`src/rtl/arb_pkg.sv`:
```
// -----------------------------------------------------------------------------
// arb_pkg
// Shared constants for the round-robin FIFO pop scheduler: FSM state encoding
// and default sizing parameters.
// Optional feature macro used by the scheduler: ARB_WATCHDOG_EN.
// -----------------------------------------------------------------------------
package arb_pkg;

    localparam logic [0:0] ST_IDLE  = 1'b0;
    localparam logic [0:0] ST_GRANT = 1'b1;

    localparam int DEFAULT_NUM_FIFOS  = 4;
    localparam int DEFAULT_BURST      = 4;
    localparam int DEFAULT_WDOG_LIMIT = 16;

endpackage

```
`src/rtl/fifo_rr_scheduler_if.sv`:
```
// -----------------------------------------------------------------------------
// fifo_rr_scheduler_if
// Handshake bundle between the FIFO array / downstream sink and the scheduler.
//   en         : scheduler enable
//   empty      : per-FIFO empty flags
//   out_rdy    : downstream accepts data this cycle
//   req        : pop request
//   gnt_sel    : current owner index
//   gnt        : one-hot pop strobe
//   starve_err : sticky starvation flag (0 unless ARB_WATCHDOG_EN)
// Modports: slave = scheduler side, master = FIFO array / environment side.
// -----------------------------------------------------------------------------
interface fifo_rr_scheduler_if
    import arb_pkg::*;
#(
    parameter int NUM_FIFOS = DEFAULT_NUM_FIFOS,
    parameter int TAGWIDTH  = $clog2(NUM_FIFOS)
) ();

    logic                 en;
    logic [NUM_FIFOS-1:0] empty;
    logic                 out_rdy;
    logic                 req;
    logic [TAGWIDTH-1:0]  gnt_sel;
    logic [NUM_FIFOS-1:0] gnt;
    logic                 starve_err;

    modport master (
        output en, empty, out_rdy,
        input  req, gnt_sel, gnt, starve_err
    );

    modport slave (
        input  en, empty, out_rdy,
        output req, gnt_sel, gnt, starve_err
    );

endinterface

```
`src/rtl/rr_next_sel.sv`:
```
// -----------------------------------------------------------------------------
// rr_next_sel
// Combinational round-robin search: returns the first set bit of mask_i
// scanning start_i+1, start_i+2, ... modulo N. start_i itself is checked last,
// so it is chosen only when it is the sole set bit.
//   mask_i  : candidate mask (1 = non-empty)
//   start_i : index just before the first candidate
//   idx_o   : selected index (valid only with valid_o)
//   valid_o : any bit of mask_i set
// -----------------------------------------------------------------------------
module rr_next_sel
    import arb_pkg::*;
#(
    parameter int N  = DEFAULT_NUM_FIFOS,
    parameter int TW = $clog2(N)
) (
    input  logic [N-1:0]  mask_i,
    input  logic [TW-1:0] start_i,
    output logic [TW-1:0] idx_o,
    output logic          valid_o
);

    localparam logic [TW:0] N_L = (TW+1)'(N);

    logic [TW:0] cand;

    // Scan from the farthest offset down so the nearest hit is written last.
    // Wrap is done by subtraction so non-power-of-two N never yields idx >= N.
    always_comb begin
        idx_o   = '0;
        valid_o = 1'b0;
        cand    = '0;
        for (int k = N; k >= 1; k--) begin
            cand = {1'b0, start_i} + (TW+1)'(k);
            if (cand >= N_L) begin
                cand = cand - N_L;
            end
            if (mask_i[cand[TW-1:0]]) begin
                idx_o   = cand[TW-1:0];
                valid_o = 1'b1;
            end
        end
    end

endmodule

```
`src/rtl/fifo_rr_scheduler.sv`:
```
// -----------------------------------------------------------------------------
// fifo_rr_scheduler
// Round-robin pop scheduler for an array of NUM_FIFOS FIFOs. One owner is
// served for up to BURST consecutive pops, then ownership rotates to the next
// non-empty FIFO without a bubble.
// Ports:
//   clk   : clock, rising edge
//   rst_n : asynchronous active-low reset
//   bus   : fifo_rr_scheduler_if.slave (en, empty, out_rdy -> req, gnt_sel,
//           gnt, starve_err)
// Optional macro ARB_WATCHDOG_EN adds per-FIFO wait counters driving the
// sticky starve_err flag at WDOG_LIMIT; without it starve_err is tied 0.
//
// state | meaning
// ------+----------------------------------------------------------
// IDLE  | no owner being served; pick first non-empty after rr_ptr
// GRANT | owner is popped whenever non-empty and out_rdy is high
// -----------------------------------------------------------------------------
module fifo_rr_scheduler
    import arb_pkg::*;
#(
    parameter int NUM_FIFOS  = DEFAULT_NUM_FIFOS,
    parameter int TAGWIDTH   = $clog2(NUM_FIFOS),
    parameter int BURST      = DEFAULT_BURST,
    parameter int WDOG_LIMIT = DEFAULT_WDOG_LIMIT
) (
    input  logic              clk,
    input  logic              rst_n,
    fifo_rr_scheduler_if.slave bus
);

    localparam int BW = $clog2(BURST + 1);
    localparam logic [BW-1:0]       BURST_LAST = BW'(BURST - 1);
    localparam logic [TAGWIDTH-1:0] LAST_IDX   = TAGWIDTH'(NUM_FIFOS - 1);

    logic [0:0]           state_q, state_d;
    logic [TAGWIDTH-1:0]  owner_q, owner_d;
    logic [TAGWIDTH-1:0]  rr_ptr_q, rr_ptr_d;
    logic [BW-1:0]        burst_q, burst_d;

    logic                 owner_empty;
    logic                 req_w;
    logic [NUM_FIFOS-1:0] gnt_w;
    logic [TAGWIDTH-1:0]  sel_start;
    logic [TAGWIDTH-1:0]  sel_idx;
    logic                 sel_valid;

    assign owner_empty = bus.empty[owner_q];
    assign req_w       = bus.en & (state_q == ST_GRANT) & ~owner_empty & bus.out_rdy;

    always_comb begin
        gnt_w = '0;
        for (int i = 0; i < NUM_FIFOS; i++) begin
            gnt_w[i] = req_w & (owner_q == TAGWIDTH'(i));
        end
    end

    // One search unit serves both cases: from rr_ptr when idle, from the
    // current owner when rearbitrating inside GRANT.
    assign sel_start = (state_q == ST_IDLE) ? rr_ptr_q : owner_q;

    rr_next_sel #(
        .N  (NUM_FIFOS),
        .TW (TAGWIDTH)
    ) u_next_sel (
        .mask_i  (~bus.empty),
        .start_i (sel_start),
        .idx_o   (sel_idx),
        .valid_o (sel_valid)
    );

    always_comb begin
        state_d  = state_q;
        owner_d  = owner_q;
        rr_ptr_d = rr_ptr_q;
        burst_d  = burst_q;
        if (!bus.en) begin
            state_d = ST_IDLE;
        end else if (state_q == ST_IDLE) begin
            if (sel_valid) begin
                owner_d = sel_idx;
                burst_d = '0;
                state_d = ST_GRANT;
            end
        end else if (owner_empty || (req_w && (burst_q == BURST_LAST))) begin
            rr_ptr_d = owner_q;
            burst_d  = '0;
            if (sel_valid) begin
                owner_d = sel_idx;
            end else begin
                state_d = ST_IDLE;
            end
        end else if (req_w) begin
            burst_d = burst_q + 1'b1;
        end
    end

    always_ff @(posedge clk or negedge rst_n) begin
        if (!rst_n) begin
            state_q  <= ST_IDLE;
            owner_q  <= '0;
            rr_ptr_q <= LAST_IDX;
            burst_q  <= '0;
        end else begin
            state_q  <= state_d;
            owner_q  <= owner_d;
            rr_ptr_q <= rr_ptr_d;
            burst_q  <= burst_d;
        end
    end

    assign bus.req     = req_w;
    assign bus.gnt     = gnt_w;
    assign bus.gnt_sel = owner_q;

`ifdef ARB_WATCHDOG_EN
    localparam int WW = $clog2(WDOG_LIMIT + 1);
    localparam logic [WW-1:0] WD_MAX = WW'(WDOG_LIMIT);

    logic [WW-1:0] wait_q [NUM_FIFOS];
    logic [WW-1:0] wait_d [NUM_FIFOS];
    logic          starve_q, starve_d;

    // Counters saturate at the limit; the flag is raised on the same edge the
    // counter reaches it.
    always_comb begin
        starve_d = starve_q;
        for (int i = 0; i < NUM_FIFOS; i++) begin
            if (bus.empty[i] || gnt_w[i]) begin
                wait_d[i] = '0;
            end else if (wait_q[i] != WD_MAX) begin
                wait_d[i] = wait_q[i] + 1'b1;
            end else begin
                wait_d[i] = wait_q[i];
            end
            if (wait_d[i] == WD_MAX) begin
                starve_d = 1'b1;
            end
        end
    end

    always_ff @(posedge clk or negedge rst_n) begin
        if (!rst_n) begin
            for (int i = 0; i < NUM_FIFOS; i++) begin
                wait_q[i] <= '0;
            end
            starve_q <= 1'b0;
        end else begin
            for (int i = 0; i < NUM_FIFOS; i++) begin
                wait_q[i] <= wait_d[i];
            end
            starve_q <= starve_d;
        end
    end

    assign bus.starve_err = starve_q;
`else
    assign bus.starve_err = 1'b0;
`endif

endmodule

```
`src/flat_wrapper.sv`:
```
// flat-port wrapper written by rule: the top's interface ports become plain ports
module fifo_rr_scheduler_flat import arb_pkg::*;
#(
    parameter int NUM_FIFOS  = DEFAULT_NUM_FIFOS,
    parameter int TAGWIDTH   = $clog2(NUM_FIFOS),
    parameter int BURST      = DEFAULT_BURST,
    parameter int WDOG_LIMIT = DEFAULT_WDOG_LIMIT
)
  (clk, rst_n, bus_en, bus_empty, bus_out_rdy, bus_req, bus_gnt_sel, bus_gnt, bus_starve_err);
  fifo_rr_scheduler_if #(.NUM_FIFOS(NUM_FIFOS), .TAGWIDTH(TAGWIDTH)) bus_i ();
  input  logic clk;
  input  logic rst_n;
  input wire logic [$bits(bus_i.en)-1:0] bus_en;
  input wire logic [$bits(bus_i.empty)-1:0] bus_empty;
  input wire logic [$bits(bus_i.out_rdy)-1:0] bus_out_rdy;
  output wire logic [$bits(bus_i.req)-1:0] bus_req;
  output wire logic [$bits(bus_i.gnt_sel)-1:0] bus_gnt_sel;
  output wire logic [$bits(bus_i.gnt)-1:0] bus_gnt;
  output wire logic [$bits(bus_i.starve_err)-1:0] bus_starve_err;
  assign bus_i.en = bus_en;
  assign bus_i.empty = bus_empty;
  assign bus_i.out_rdy = bus_out_rdy;
  assign bus_req = bus_i.req;
  assign bus_gnt_sel = bus_i.gnt_sel;
  assign bus_gnt = bus_i.gnt;
  assign bus_starve_err = bus_i.starve_err;
  fifo_rr_scheduler #(.NUM_FIFOS(NUM_FIFOS), .TAGWIDTH(TAGWIDTH), .BURST(BURST), .WDOG_LIMIT(WDOG_LIMIT)) u_core (.clk(clk), .rst_n(rst_n), .bus(bus_i));
endmodule
```
`config.mk`:
```
export PLATFORM = asap7
export DESIGN_NAME = fifo_rr_scheduler_flat
export DESIGN_NICKNAME = d
export VERILOG_FILES = /design/src/rtl/arb_pkg.sv /design/src/rtl/fifo_rr_scheduler_if.sv /design/src/rtl/rr_next_sel.sv /design/src/rtl/fifo_rr_scheduler.sv /design/src/flat_wrapper.sv
export SDC_FILE = /design/constraint.sdc
export NUM_CORES = 1
export LEC_CHECK = 0
export BUFFER_PORTS_ARGS = -buffer_cell BUFx2_ASAP7_75t_R
export CORE_MARGIN = 1.5
export CORE_UTILIZATION = 32
export CORNER = BC
export CTS_CLUSTER_DIAMETER = 25
export DETAILED_ROUTE_END_ITERATION = 10
export GPL_TIMING_DRIVEN = 1
export PLACE_DENSITY = 0.61
export RECOVER_POWER = 25
export REMOVE_ABC_BUFFERS = 1
export SKIP_CTS_REPAIR_TIMING = 1
export SYNTH_ARGS = -nofsm -noshare
export SYNTH_HDL_FRONTEND = slang
export SYNTH_SLANG_ARGS = --single-unit
export TNS_END_PERCENT = 1
```
`constraint.sdc`:
```
# times in ps, capacitances in fF
create_clock -name clk -period 310 [get_ports clk]
set_input_delay 46.5 -clock clk [delete_from_list [all_inputs] [get_ports clk]]
set_output_delay 46.5 -clock clk [all_outputs]
set_load 5 [all_outputs]
```
`asap7_excerpts/config.mk`:
```
# Excerpt of asap7/config.mk
# The design's config.mk overrides what is set with ?=.
export DONT_USE_CELLS          = *x1p*_ASAP7* *xp*_ASAP7*
export DONT_USE_CELLS          += SDF* ICG*
export IO_PLACER_H             ?= M4
export IO_PLACER_V             ?= M5
export PLACE_DENSITY ?= 0.60
export MIN_ROUTING_LAYER       ?= M2
export MIN_CLK_ROUTING_LAYER   ?= M4
export MAX_ROUTING_LAYER       ?= M7
```
`asap7_excerpts/tech.lef`:
```
# Excerpt of asap7/lef/asap7_tech_1x_201209.lef
LAYER M1
  TYPE ROUTING ;
  DIRECTION VERTICAL ;
  PITCH 0.036 ;
  WIDTH 0.018 ;
END M1
LAYER M2
  TYPE ROUTING ;
  DIRECTION HORIZONTAL ;
  WIDTH 0.018 ;
  PITCH 0.045 0.036 ;
END M2
LAYER M3
  TYPE ROUTING ;
  DIRECTION VERTICAL ;
  PITCH 0.036 ;
  WIDTH 0.018 ;
END M3
LAYER M4
  TYPE ROUTING ;
  DIRECTION HORIZONTAL ;
  PITCH 0.048 ;
  WIDTH 0.024 ;
END M4
LAYER M5
  TYPE ROUTING ;
  DIRECTION VERTICAL ;
  PITCH 0.048 ;
  WIDTH 0.024 ;
END M5
LAYER M6
  TYPE ROUTING ;
  DIRECTION HORIZONTAL ;
  PITCH 0.064 ;
  WIDTH 0.032 ;
END M6
LAYER M7
  TYPE ROUTING ;
  DIRECTION VERTICAL ;
  PITCH 0.064 ;
  WIDTH 0.032 ;
  TYPE ROUTING ;
  DIRECTION VERTICAL ;
END M7
# Excerpt of asap7/lef/asap7sc7p5t_28_R_1x_220121a.lef
SITE asap7sc7p5t
  CLASS CORE ;
  SIZE 0.054 BY 0.270 ;
END asap7sc7p5t
```
`asap7_excerpts/setRC.tcl`:
```
# Excerpt of asap7/setRC.tcl
# kohm/um and fF/um, for estimates until the routed wires are extracted.
set_layer_rc -layer M2 -resistance 4.62311E-02 -capacitance 1.84542E-01
set_layer_rc -layer M3 -resistance 3.63251E-02 -capacitance 1.53955E-01
set_layer_rc -layer M4 -resistance 2.03083E-02 -capacitance 1.89434E-01
set_layer_rc -layer M5 -resistance 1.93005E-02 -capacitance 1.71593E-01
set_layer_rc -layer M6 -resistance 1.18619E-02 -capacitance 1.76146E-01
set_layer_rc -layer M7 -resistance 1.25311E-02 -capacitance 1.47030E-01
set_wire_rc -signal -resistance 3.23151E-02 -capacitance 1.73323E-01
set_wire_rc -clock -resistance 5.13971E-02 -capacitance 1.44549E-01
```
`asap7_excerpts/cells.lib`:
```
/* An excerpt, not the whole library; the values are those that the flow read. It holds, for a
   selection of cell families, the type with the most instances after synthesis. It also covers part
   of the worst setup path after synthesis. Some of that path's arcs have their delay table, with
   only the index points near the path's slews and loads. Further tables are examples, with their
   first few index points only. All files have the units and conditions of the first. Other cells,
   attributes and tables are omitted. */
/* asap7/lib/NLDM/asap7sc7p5t_INVBUF_RVT_FF_nldm_220122.lib.gz */
library (asap7sc7p5t_INVBUF_RVT_FF_nldm_211120) {
  delay_model : table_lookup;
  capacitive_load_unit (1,ff);
  leakage_power_unit : "1pW";
  time_unit : "1ps";
  voltage_unit : "1V";
  nom_temperature : 0;
  nom_voltage : 0.77;
  operating_conditions (PVT_0P77V_0C) {
    process : 1;
    temperature : 0;
    voltage : 0.77;
  }
  lu_table_template (delay_template_7x7_x1) {
    variable_1 : input_net_transition;
    variable_2 : total_output_net_capacitance;
  }
  cell (BUFx4f_ASAP7_75t_R) {
    area : 0.11664;
    pin (Y) {
      direction : output;
      function : "A";
      timing () {
        related_pin : "A";
        timing_sense : positive_unate;
        timing_type : combinational;
        cell_fall (delay_template_7x7_x1) {
          index_1 ("5, 10, 20");
          index_2 ("2.88, 5.76, 11.52");
          values ( \
            "12.8191, 15.0062, 18.7808", \
            "14.5053, 16.6978, 20.4654", \
            "17.5658, 19.7144, 23.497" \
          );
        }
      }
    }
    pin (A) {
      direction : input;
      capacitance : 1.08995;
    }
  }
  cell (INVx1_ASAP7_75t_R) {
    area : 0.04374;
    leakage_power () {
      value : 32.6162;
    }
    pin (Y) {
      direction : output;
      function : "!A";
    }
    pin (A) {
      direction : input;
      capacitance : 0.683716;
    }
  }
  cell (INVx3_ASAP7_75t_R) {
    area : 0.0729;
    pin (Y) {
      direction : output;
      function : "!A";
      timing () {
        related_pin : "A";
        timing_sense : negative_unate;
        timing_type : combinational;
        cell_fall (delay_template_7x7_x1) {
          index_1 ("10, 20");
          index_2 ("2.88, 5.76, 11.52");
          values ( \
            "6.47355, 8.99894, 13.435", \
            "8.23703, 11.5694, 16.7122" \
          );
        }
      }
    }
    pin (A) {
      direction : input;
      capacitance : 1.95945;
    }
  }
}
/* asap7/lib/NLDM/asap7sc7p5t_OA_RVT_FF_nldm_211120.lib.gz */
library (asap7sc7p5t_OA_RVT_FF_nldm_211120) {
  lu_table_template (delay_template_7x7_x1) {
    variable_1 : input_net_transition;
    variable_2 : total_output_net_capacitance;
  }
  cell (OA21x2_ASAP7_75t_R) {
    area : 0.10206;
    pin (Y) {
      direction : output;
      function : "(A1 * B) + (A2 * B)";
      timing () {
        related_pin : "A1";
        timing_sense : positive_unate;
        timing_type : combinational;
        cell_fall (delay_template_7x7_x1) {
          index_1 ("10, 20");
          index_2 ("1.44, 2.88, 5.76");
          values ( \
            "18.0556, 20.5361, 24.6566", \
            "20.2547, 22.7275, 26.8179" \
          );
        }
      }
    }
    pin (A1) {
      direction : input;
      capacitance : 0.618357;
    }
    pin (A2) {
      direction : input;
      capacitance : 0.64849;
    }
    pin (B) {
      direction : input;
      capacitance : 0.636321;
    }
  }
}
/* asap7/lib/NLDM/asap7sc7p5t_SIMPLE_RVT_FF_nldm_211120.lib.gz */
library (asap7sc7p5t_SIMPLE_RVT_FF_nldm_250407) {
  lu_table_template (delay_template_7x7) {
    variable_1 : input_net_transition;
    variable_2 : total_output_net_capacitance;
  }
  power_lut_template (power_template_7x7) {
    variable_1 : input_transition_time;
    variable_2 : total_output_net_capacitance;
  }
  cell (AND3x1_ASAP7_75t_R) {
    area : 0.08748;
    cell_leakage_power : 64.4823;
    leakage_power () {
      value : 64.4823;
    }
    pin (Y) {
      direction : output;
      function : "(A * B * C)";
      timing () {
        related_pin : "C";
        timing_sense : positive_unate;
        timing_type : combinational;
        cell_fall (delay_template_7x7) {
          index_1 ("10, 20");
          index_2 ("2.88, 5.76");
          values ( \
            "18.5917, 25.3606", \
            "21.5274, 28.2997" \
          );
        }
      }
      internal_power () {
        related_pin : "C";
        rise_power (power_template_7x7) {
          index_1 ("5, 10, 20");
          index_2 ("0.72, 1.44, 2.88");
          values ( \
            "0.362125, 0.371959, 0.383826", \
            "0.351447, 0.361175, 0.373079", \
            "0.34154, 0.347904, 0.358508" \
          );
        }
      }
    }
    pin (A) {
      direction : input;
      capacitance : 0.653322;
    }
    pin (B) {
      direction : input;
      capacitance : 0.612447;
    }
    pin (C) {
      direction : input;
      capacitance : 0.645417;
    }
  }
}
/* asap7/lib/NLDM/asap7sc7p5t_SEQ_RVT_FF_nldm_220123.lib */
library (asap7sc7p5t_SEQ_RVT_FF_nldm_220123) {
  lu_table_template (delay_template_7x7) {
    variable_1 : input_net_transition;
    variable_2 : total_output_net_capacitance;
  }
  power_lut_template (passive_power_template_7x1) {
    variable_1 : input_transition_time;
  }
  cell (DFFASRHQNx1_ASAP7_75t_R) {
    area : 0.37908;
    leakage_power () {
      value : 190.671;
    }
    pin (QN) {
      direction : output;
      function : "IQN";
      timing () {
        related_pin : "CLK";
        timing_sense : non_unate;
        timing_type : rising_edge;
        cell_rise (delay_template_7x7) {
          index_1 ("5, 10, 20");
          index_2 ("0.72, 1.44");
          values ( \
            "36.9439, 40.4758", \
            "38.459, 42.001", \
            "41.1668, 44.7092" \
          );
        }
      }
    }
    pin (CLK) {
      direction : input;
      capacitance : 0.503152;
      internal_power () {
        when : "(!D * !RESETN * !SETN * !QN)";
        rise_power (passive_power_template_7x1) {
          index_1 ("5, 10, 20");
          values ( \
            "0.3345, 0.32966, 0.324972" \
          );
        }
      }
    }
    pin (D) {
      direction : input;
      capacitance : 0.623429;
    }
    pin (RESETN) {
      direction : input;
      capacitance : 0.802909;
    }
    pin (SETN) {
      direction : input;
      capacitance : 1.16446;
    }
    ff (IQN,IQNN) {
      clear : "!SETN";
      clocked_on : "CLK";
      next_state : "!D";
      preset : "!RESETN";
    }
  }
}
```
; Yosys cells after proc, flatten, opt, wreduce, memory -nomap -nowiden
; Cells that the tools add are included.
[classes]
reduce_logical = 7
addsub = 9
muxes = 34
n_shift = 0
multipliers = 0
n_eq_ne = 6
magnitude_cmp = 9
bitwise = 9
div = 0
[op_table]
columns = operator, n
row1 = 2-to-1 mux 2 bit, 12
row2 = "less-than comparator 2 x 3 -> 1 bit, second input constant", 5
row3 = 2-to-1 mux 1 bit, 13
row4 = ">= comparator 3 bit, second input constant", 4
row5 = 2-to-1 mux 3 bit, 4
row6 = binary-select mux 1 bit (select 2 bit), 5
row7 = "subtractor 2 x 1 -> 2 bit, second input constant", 4
row8 = AND 1 bit, 7
row9 = "adder 2 x 2 -> 3 bit, second input constant", 2
row10 = AND reduction 3 bit, 2
row11 = "== test 2 bit, second input constant", 2
row12 = NOT 4 bit, 1
row13 = "adder 2 x 1 -> 3 bit, second input constant", 1
row14 = "adder 2 x 3 -> 3 bit, second input constant", 1
row15 = "adder 3 x 1 -> 3 bit, second input constant", 1
row16 = "== test 3 x 2 -> 1 bit, second input constant", 1
row17 = "!= test 3 bit, second input constant", 1
row18 = "== test 2 x 1 -> 1 bit, second input constant", 1
row19 = logical NOT 2 bit, 1
row20 = "!= test 2 bit, second input constant", 1
row21 = AND reduction 2 bit, 1
row22 = nonzero test 2 bit, 1
row23 = logical AND 1 bit, 1
row24 = logical OR 1 bit, 1
row25 = NOT 1 bit, 1
[word_totals]
out_inout_bits = 8
latchBits = 0
n_memories = 0
mem_bits_rw = 0
elab_cells = 78
reg_bits = 8
inputBits = 8
rom_bits = 0

; Logic depth before layout (Yosys ltp)
[logic_depth]
depth_word = 14
mapped_depth = 7
depth_no_buf = 5

; Modules after synthesis
; A second synthesis with hierarchy kept.
[unflattened]
hier_cells = 85
area_unflattened_um2 = 9.856
[by_module_without_submodules]
columns = mod, cells_each, seq_area_each_um2, n_inst, area_per_inst_um2
row1 = fifo_rr_scheduler, 69, 3.033, 1, 8.544
row2 = rr_next_sel, 16, 0.000, 1, 1.312

; Worst setup path after synthesis
; No wires, ideal clock.
[synth_path]
kind = register to output
start = register u_core.owner_q[1], in the netlist u_core.bus.gnt_sel[1]
end = output port bus_gnt[0]
n_path_buf = 2
t_arrival_ps = 159.5
setup_slack_ps = 104.0
path_stages_with_launch = 7
required_ps = 263.5
path_cell_list = DFFASRHQNx1 -> BUFx6f -> INVx3 -> OA211x2 -> OA21x2 -> BUFx4f -> AND3x1
[synth_via]
elab_chain_len = 6
elab_cells_between_ends = 7
classes_between = mux (2) / bitwise (4) / reduce/logical (1)
[synth_lines]
columns = item, line
row1 = start: declaration, fifo_rr_scheduler.sv:37  ; logic [TAGWIDTH-1:0] owner_q, owner_d;
row2 = start signal: assignment, fifo_rr_scheduler.sv:106  ; owner_q <= owner_d;
row3 = binary-select mux 1 bit (select 2 bit), fifo_rr_scheduler.sv:48  ; assign owner_empty = bus.empty[owner_q];
row4 = 2-to-1 mux 1 bit (implied by the code), fifo_rr_scheduler.sv:48
row5 = NOT 1 bit, fifo_rr_scheduler.sv:49  ; assign req_w = bus.en & (state_q == ST_GRANT) & ~owner_empty & bus.out_rdy;
row6 = AND 1 bit (2 in series), fifo_rr_scheduler.sv:49
row7 = named net bus_req, flat_wrapper.sv:16  ; output wire logic [$bits(bus_i.req)-1:0] bus_req;
row8 = AND 1 bit, fifo_rr_scheduler.sv:54  ; gnt_w[i] = req_w & (owner_q == TAGWIDTH'(i));
row9 = end: declaration, flat_wrapper.sv:18  ; output wire logic [$bits(bus_i.gnt)-1:0] bus_gnt;
; The timed path passes the listed nets, and every way through them passes these cells. The select of a mux whose other input is x is not followed.

; Worst setup path in the final report
[layout_path]
start = register u_core.owner_q[1], in the netlist u_core.bus.gnt_sel[1]
end = output port bus_gnt[1]
[layout_via]
elab_chain_len = 6
elab_cells_between_ends = 7
classes_between = eq/ne (1) / mux (2) / bitwise (4)
[layout_lines]
columns = item, line
row1 = binary-select mux 1 bit (select 2 bit), fifo_rr_scheduler.sv:48
row2 = 2-to-1 mux 1 bit (implied by the code), fifo_rr_scheduler.sv:48
row3 = NOT 1 bit, fifo_rr_scheduler.sv:49
row4 = AND 1 bit (2 in series), fifo_rr_scheduler.sv:49
row5 = AND 1 bit *, fifo_rr_scheduler.sv:54
; Every way passes the cells marked *; elsewhere a longest branch is shown, timed or not. The select of a mux whose other input is x is not followed.

; Use of the excerpt's cells after synthesis
[synth_cells_by_type]
columns = cell, n, area_um2
row1 = INVx1, 11, 0.481
row2 = DFFASRHQNx1, 8, 3.033
row3 = AND3x1, 8, 0.700
row4 = OA21x2, 6, 0.612
row5 = BUFx4f, 1, 0.117
row6 = INVx3, 1, 0.073
row7 = types not in the excerpt (20), 43, 4.738
row8 = all cells, 78, 9.754

; Cell delays on the worst setup path before layout
; No wires, ideal clock.
[synth_launch]
kind = register to output
launch_clock_arrival_ps = 0.0
[synth_arcs]
columns = cell, arc, edge_in_out, input_transition_ps, load_cap_fF, cell_delay_ps, t_out_ps
row1 = DFFASRHQNx1, CLK->QN, rise->rise, 0.0, 1.33, 38.4, 38.4
row2 = BUFx6f, A->Y, rise->rise, 17.7, 7.90, 17.5, 55.9
row3 = INVx3, A->Y, rise->fall, 11.5, 6.75, 10.2, 66.1
row4 = OA211x2, C->Y, fall->fall, 13.6, 1.78, 30.5, 96.6
row5 = OA21x2, A1->Y, fall->fall, 12.1, 1.09, 17.9, 114.5
row6 = BUFx4f, A->Y, fall->fall, 7.3, 11.16, 19.3, 133.9
row7 = AND3x1, C->Y, fall->fall, 17.1, 5.00, 25.7, 159.5
[synth_capture]
t_arrival_ps = 159.5
required_ps = 263.5
setup_slack_ps = 104.0

==> impl_metrics.tcl <==
set metrics [dict create \
    ir_drop_v 0.00666 \
    max_freq_mhz 3970 \
    die_w_um 8.52 \
    postLayoutCoreUtil_pct 40.0 \
    core-area_um2 29.7 \
    seq_area_frac_synth_pct 31.1 \
    hp-class "primary input to async pin" \
    fill_cells 168 \
    synthCells 78 \
    worst-r2r-setup-slack_ps 106 \
    seq_area_um2 3.03 \
    vias 757 \
    period_share_pct 81.3 \
    netlist_area_um2 9.75 \
    ys_ff_latch 8 \
    worst_hold_slack_ps 15.8 \
    maxSlewHeadroom_pct 80.1 \
    critical_path_arrival_ps 205 \
    cp_cell_sequence "OA211x2 -> OA21x2 -> AND3x1 -> BUFx2" \
    setup_violations 0 \
    synthAdderAreaFrac_pct 0 \
    synth-xor-area-share_pct 0 \
    numCtsBuffers 3 \
    die_y_um 8.52 \
    drc 0 \
    cts_max_level 1 \
    worst_ep_required_time_ps 264 \
    dp_hpwl_um 156 \
    pin_count 16 \
    synthSimpleGateAreaFrac_pct 24.5 \
    status "finished, final reports clean" \
    fin_setup_tns_ps 0 \
    antenna_cells 0 \
    grt_pass1_wl_um 300 \
    ys_warn_count 1 \
    areaGrowthSynthToFinish_pct 22.0 \
    cpMaxStageDelayCell "DFFASRHQNx1" \
    cts_tree "done" \
    p_total_mw 0.214 \
    worst-path-max-fanout 9 \
    hold_viol 0 \
    drt-total-wl_um 185 \
    grt_max_degree 10 \
    fin_cells 137 \
    track_usage_pct 3.33 \
    post-route-min-period_ps 252 \
    rsz0062_at_grt "false" \
    wl_m3_um 92 \
    syn_avg_cell_area_um2 0.125 \
    cts_buffer_depth 2 \
    slowest_delay_ps 66 \
    grt_pass1_vias 712 \
    start_util_pct 32.8 \
    drive_gt1_share_pct 38.1 \
    numPortBuffers 14 \
    row_count 20 \
    clock-sinks 8 \
    final_nets 107 \
    multi_input_area_um2 5.51 \
    power_density_nw_per_um2 18000 \
    cap_viol_max_count 0 \
    p_leak_nw 5.54 \
    clkTransAtPathRegs_ps 12 \
    startpoint_type "flop" \
    synth_comb_area_leader "compound AO/OA/AOI/OAI gates" \
    avgRoutedWirePerCell_um 1.35 \
    drt_iter0_drc 10 \
    clock_latency_ps 28 \
    path_class "flop to primary output" \
    wl_m2_um 67 \
    dr_wl_m4_um 15 \
    firstDrtPassIters 2 \
    finalWeightedCongestion 0.484 \
    skew_ps 1.19 \
    slew_violations 0 \
    antenna_left 0 \
    clockRootBuffer "BUFx2" \
    tightestPinTransition_ps 63.6 \
    synth.distinct_cells 26 \
    grt_overflow 0 \
    cp-end-kind "primary output" \
    via_per_inst 5.53 \
    synth_compound_area_share_pct 32.0 \
    dp_cells 134 \
    die_area_um2 72.6 \
]
power by group:
part           internal (mW)  leakage [nW]  switching, mW
Clock                 0.0130         0.130         0.0138
Combinational         0.0513          4.51         0.0619
Sequential            0.0525         0.904         0.0219
Total                  0.117          5.54         0.0976
per-layer routing:
layer | GRT usage, % | part of all wire, %
M4 | 2.39 | 8.1
M2 | 6.27 | 36
M3 | 6.91 | 50
M5 | 0.652 | 4.9
M7 | 0 | 0
M6 | 0 | 0
worst max-delay path: cells and delay by family (launching register included):
family	cells	cell delay [ps]
buffers and inverters	1	19
flip-flops	1	66
AO/OA/AOI/OAI	2	73
AND/OR/NAND/NOR	1	17
stage by stage:
step                      setup WS [ps]  area, µm²
after global routing               53.8       11.9
after CTS                          58.7       11.9
final                              58.1       11.9
after detailed placement           90.0       11.7
after global placement             91.9       11.7
after floorplan                    90.7       9.49
cell usage in the layout, fill, tap and decap left out, types with 2 or more instances in the layout:
cell / count
AOI21x1: 4
NAND2x1: 5
OA211x2: 6
BUFx2: 17
NOR2x1: 3
AO21x1: 5
AND3x1: 8
AND2x2: 4
OR5x1: 2
DFFASRHQNx1: 8
OA21x2: 6
INVx1: 11
TIEHIx1: 8
sequential cells by signal (all words and copies together), names as in the netlist:
name / flops
u_core.bus.gnt_sel: 2
u_core.rr_ptr_q: 2
u_core.burst_q: 3
u_core.state_q: 1
Yosys cell counts (all sizes together):
master / instances / area (µm²)
AO21: 5 / 0.437
OAI22: 1 / 0.146
AOI21: 4 / 0.467
DFFASRHQN: 8 / 3.03
AO211: 1 / 0.233
OA211: 6 / 0.700
NOR2: 3 / 0.262
OR2: 1 / 0.0875
TIEHI: 1 / 0.0437
AOI211: 1 / 0.175
AND2: 4 / 0.350
NOR3: 1 / 0.160
AND3: 8 / 0.700
NAND2: 5 / 0.437
OAI21: 1 / 0.117
AO31: 1 / 0.233
INV: 12 / 0.554
BUF: 5 / 0.569
TIELO: 1 / 0.0437
OR5: 2 / 0.233
NAND3: 1 / 0.160
OA21: 6 / 0.612
final cells by class:
cell class,instances,share of cell area [%]
Tie cell,9,3.31
Multi-Input combinational cell,51,46.3
Sequential cell,8,25.5
Timing Repair Buffer,14,8.58
Clock buffer,3,1.84
Inverter,12,4.66
Tap cell,40,9.80
cells by family (layout without fill, tap and decap cells):
family | after synthesis | after routing
AOI/OAI and AO/OA | 26 | 26
buffers and inverters | 17 | 29
DFF | 8 | 8
other | 2 | 9
and+or+nand+nor | 25 | 25
final timing paths:
kind / startpoint / endpoint / cells past startpoint
max in group asynchronous: rst_n / u_core.rr_ptr_q[0] / 1
worst max-delay path: u_core.bus.gnt_sel[1] / bus_gnt[1] / 4
worst min register to register: u_core.burst_q[2] / u_core.burst_q[2] / 2
worst min-delay path: rst_n / u_core.burst_q[0] / 1
min in group clk: bus_empty[3] / u_core.bus.gnt_sel[0] / 4
worst max register to register: u_core.bus.gnt_sel[1] / u_core.bus.gnt_sel[1] / 4
(Power assumes the default switching activity.)
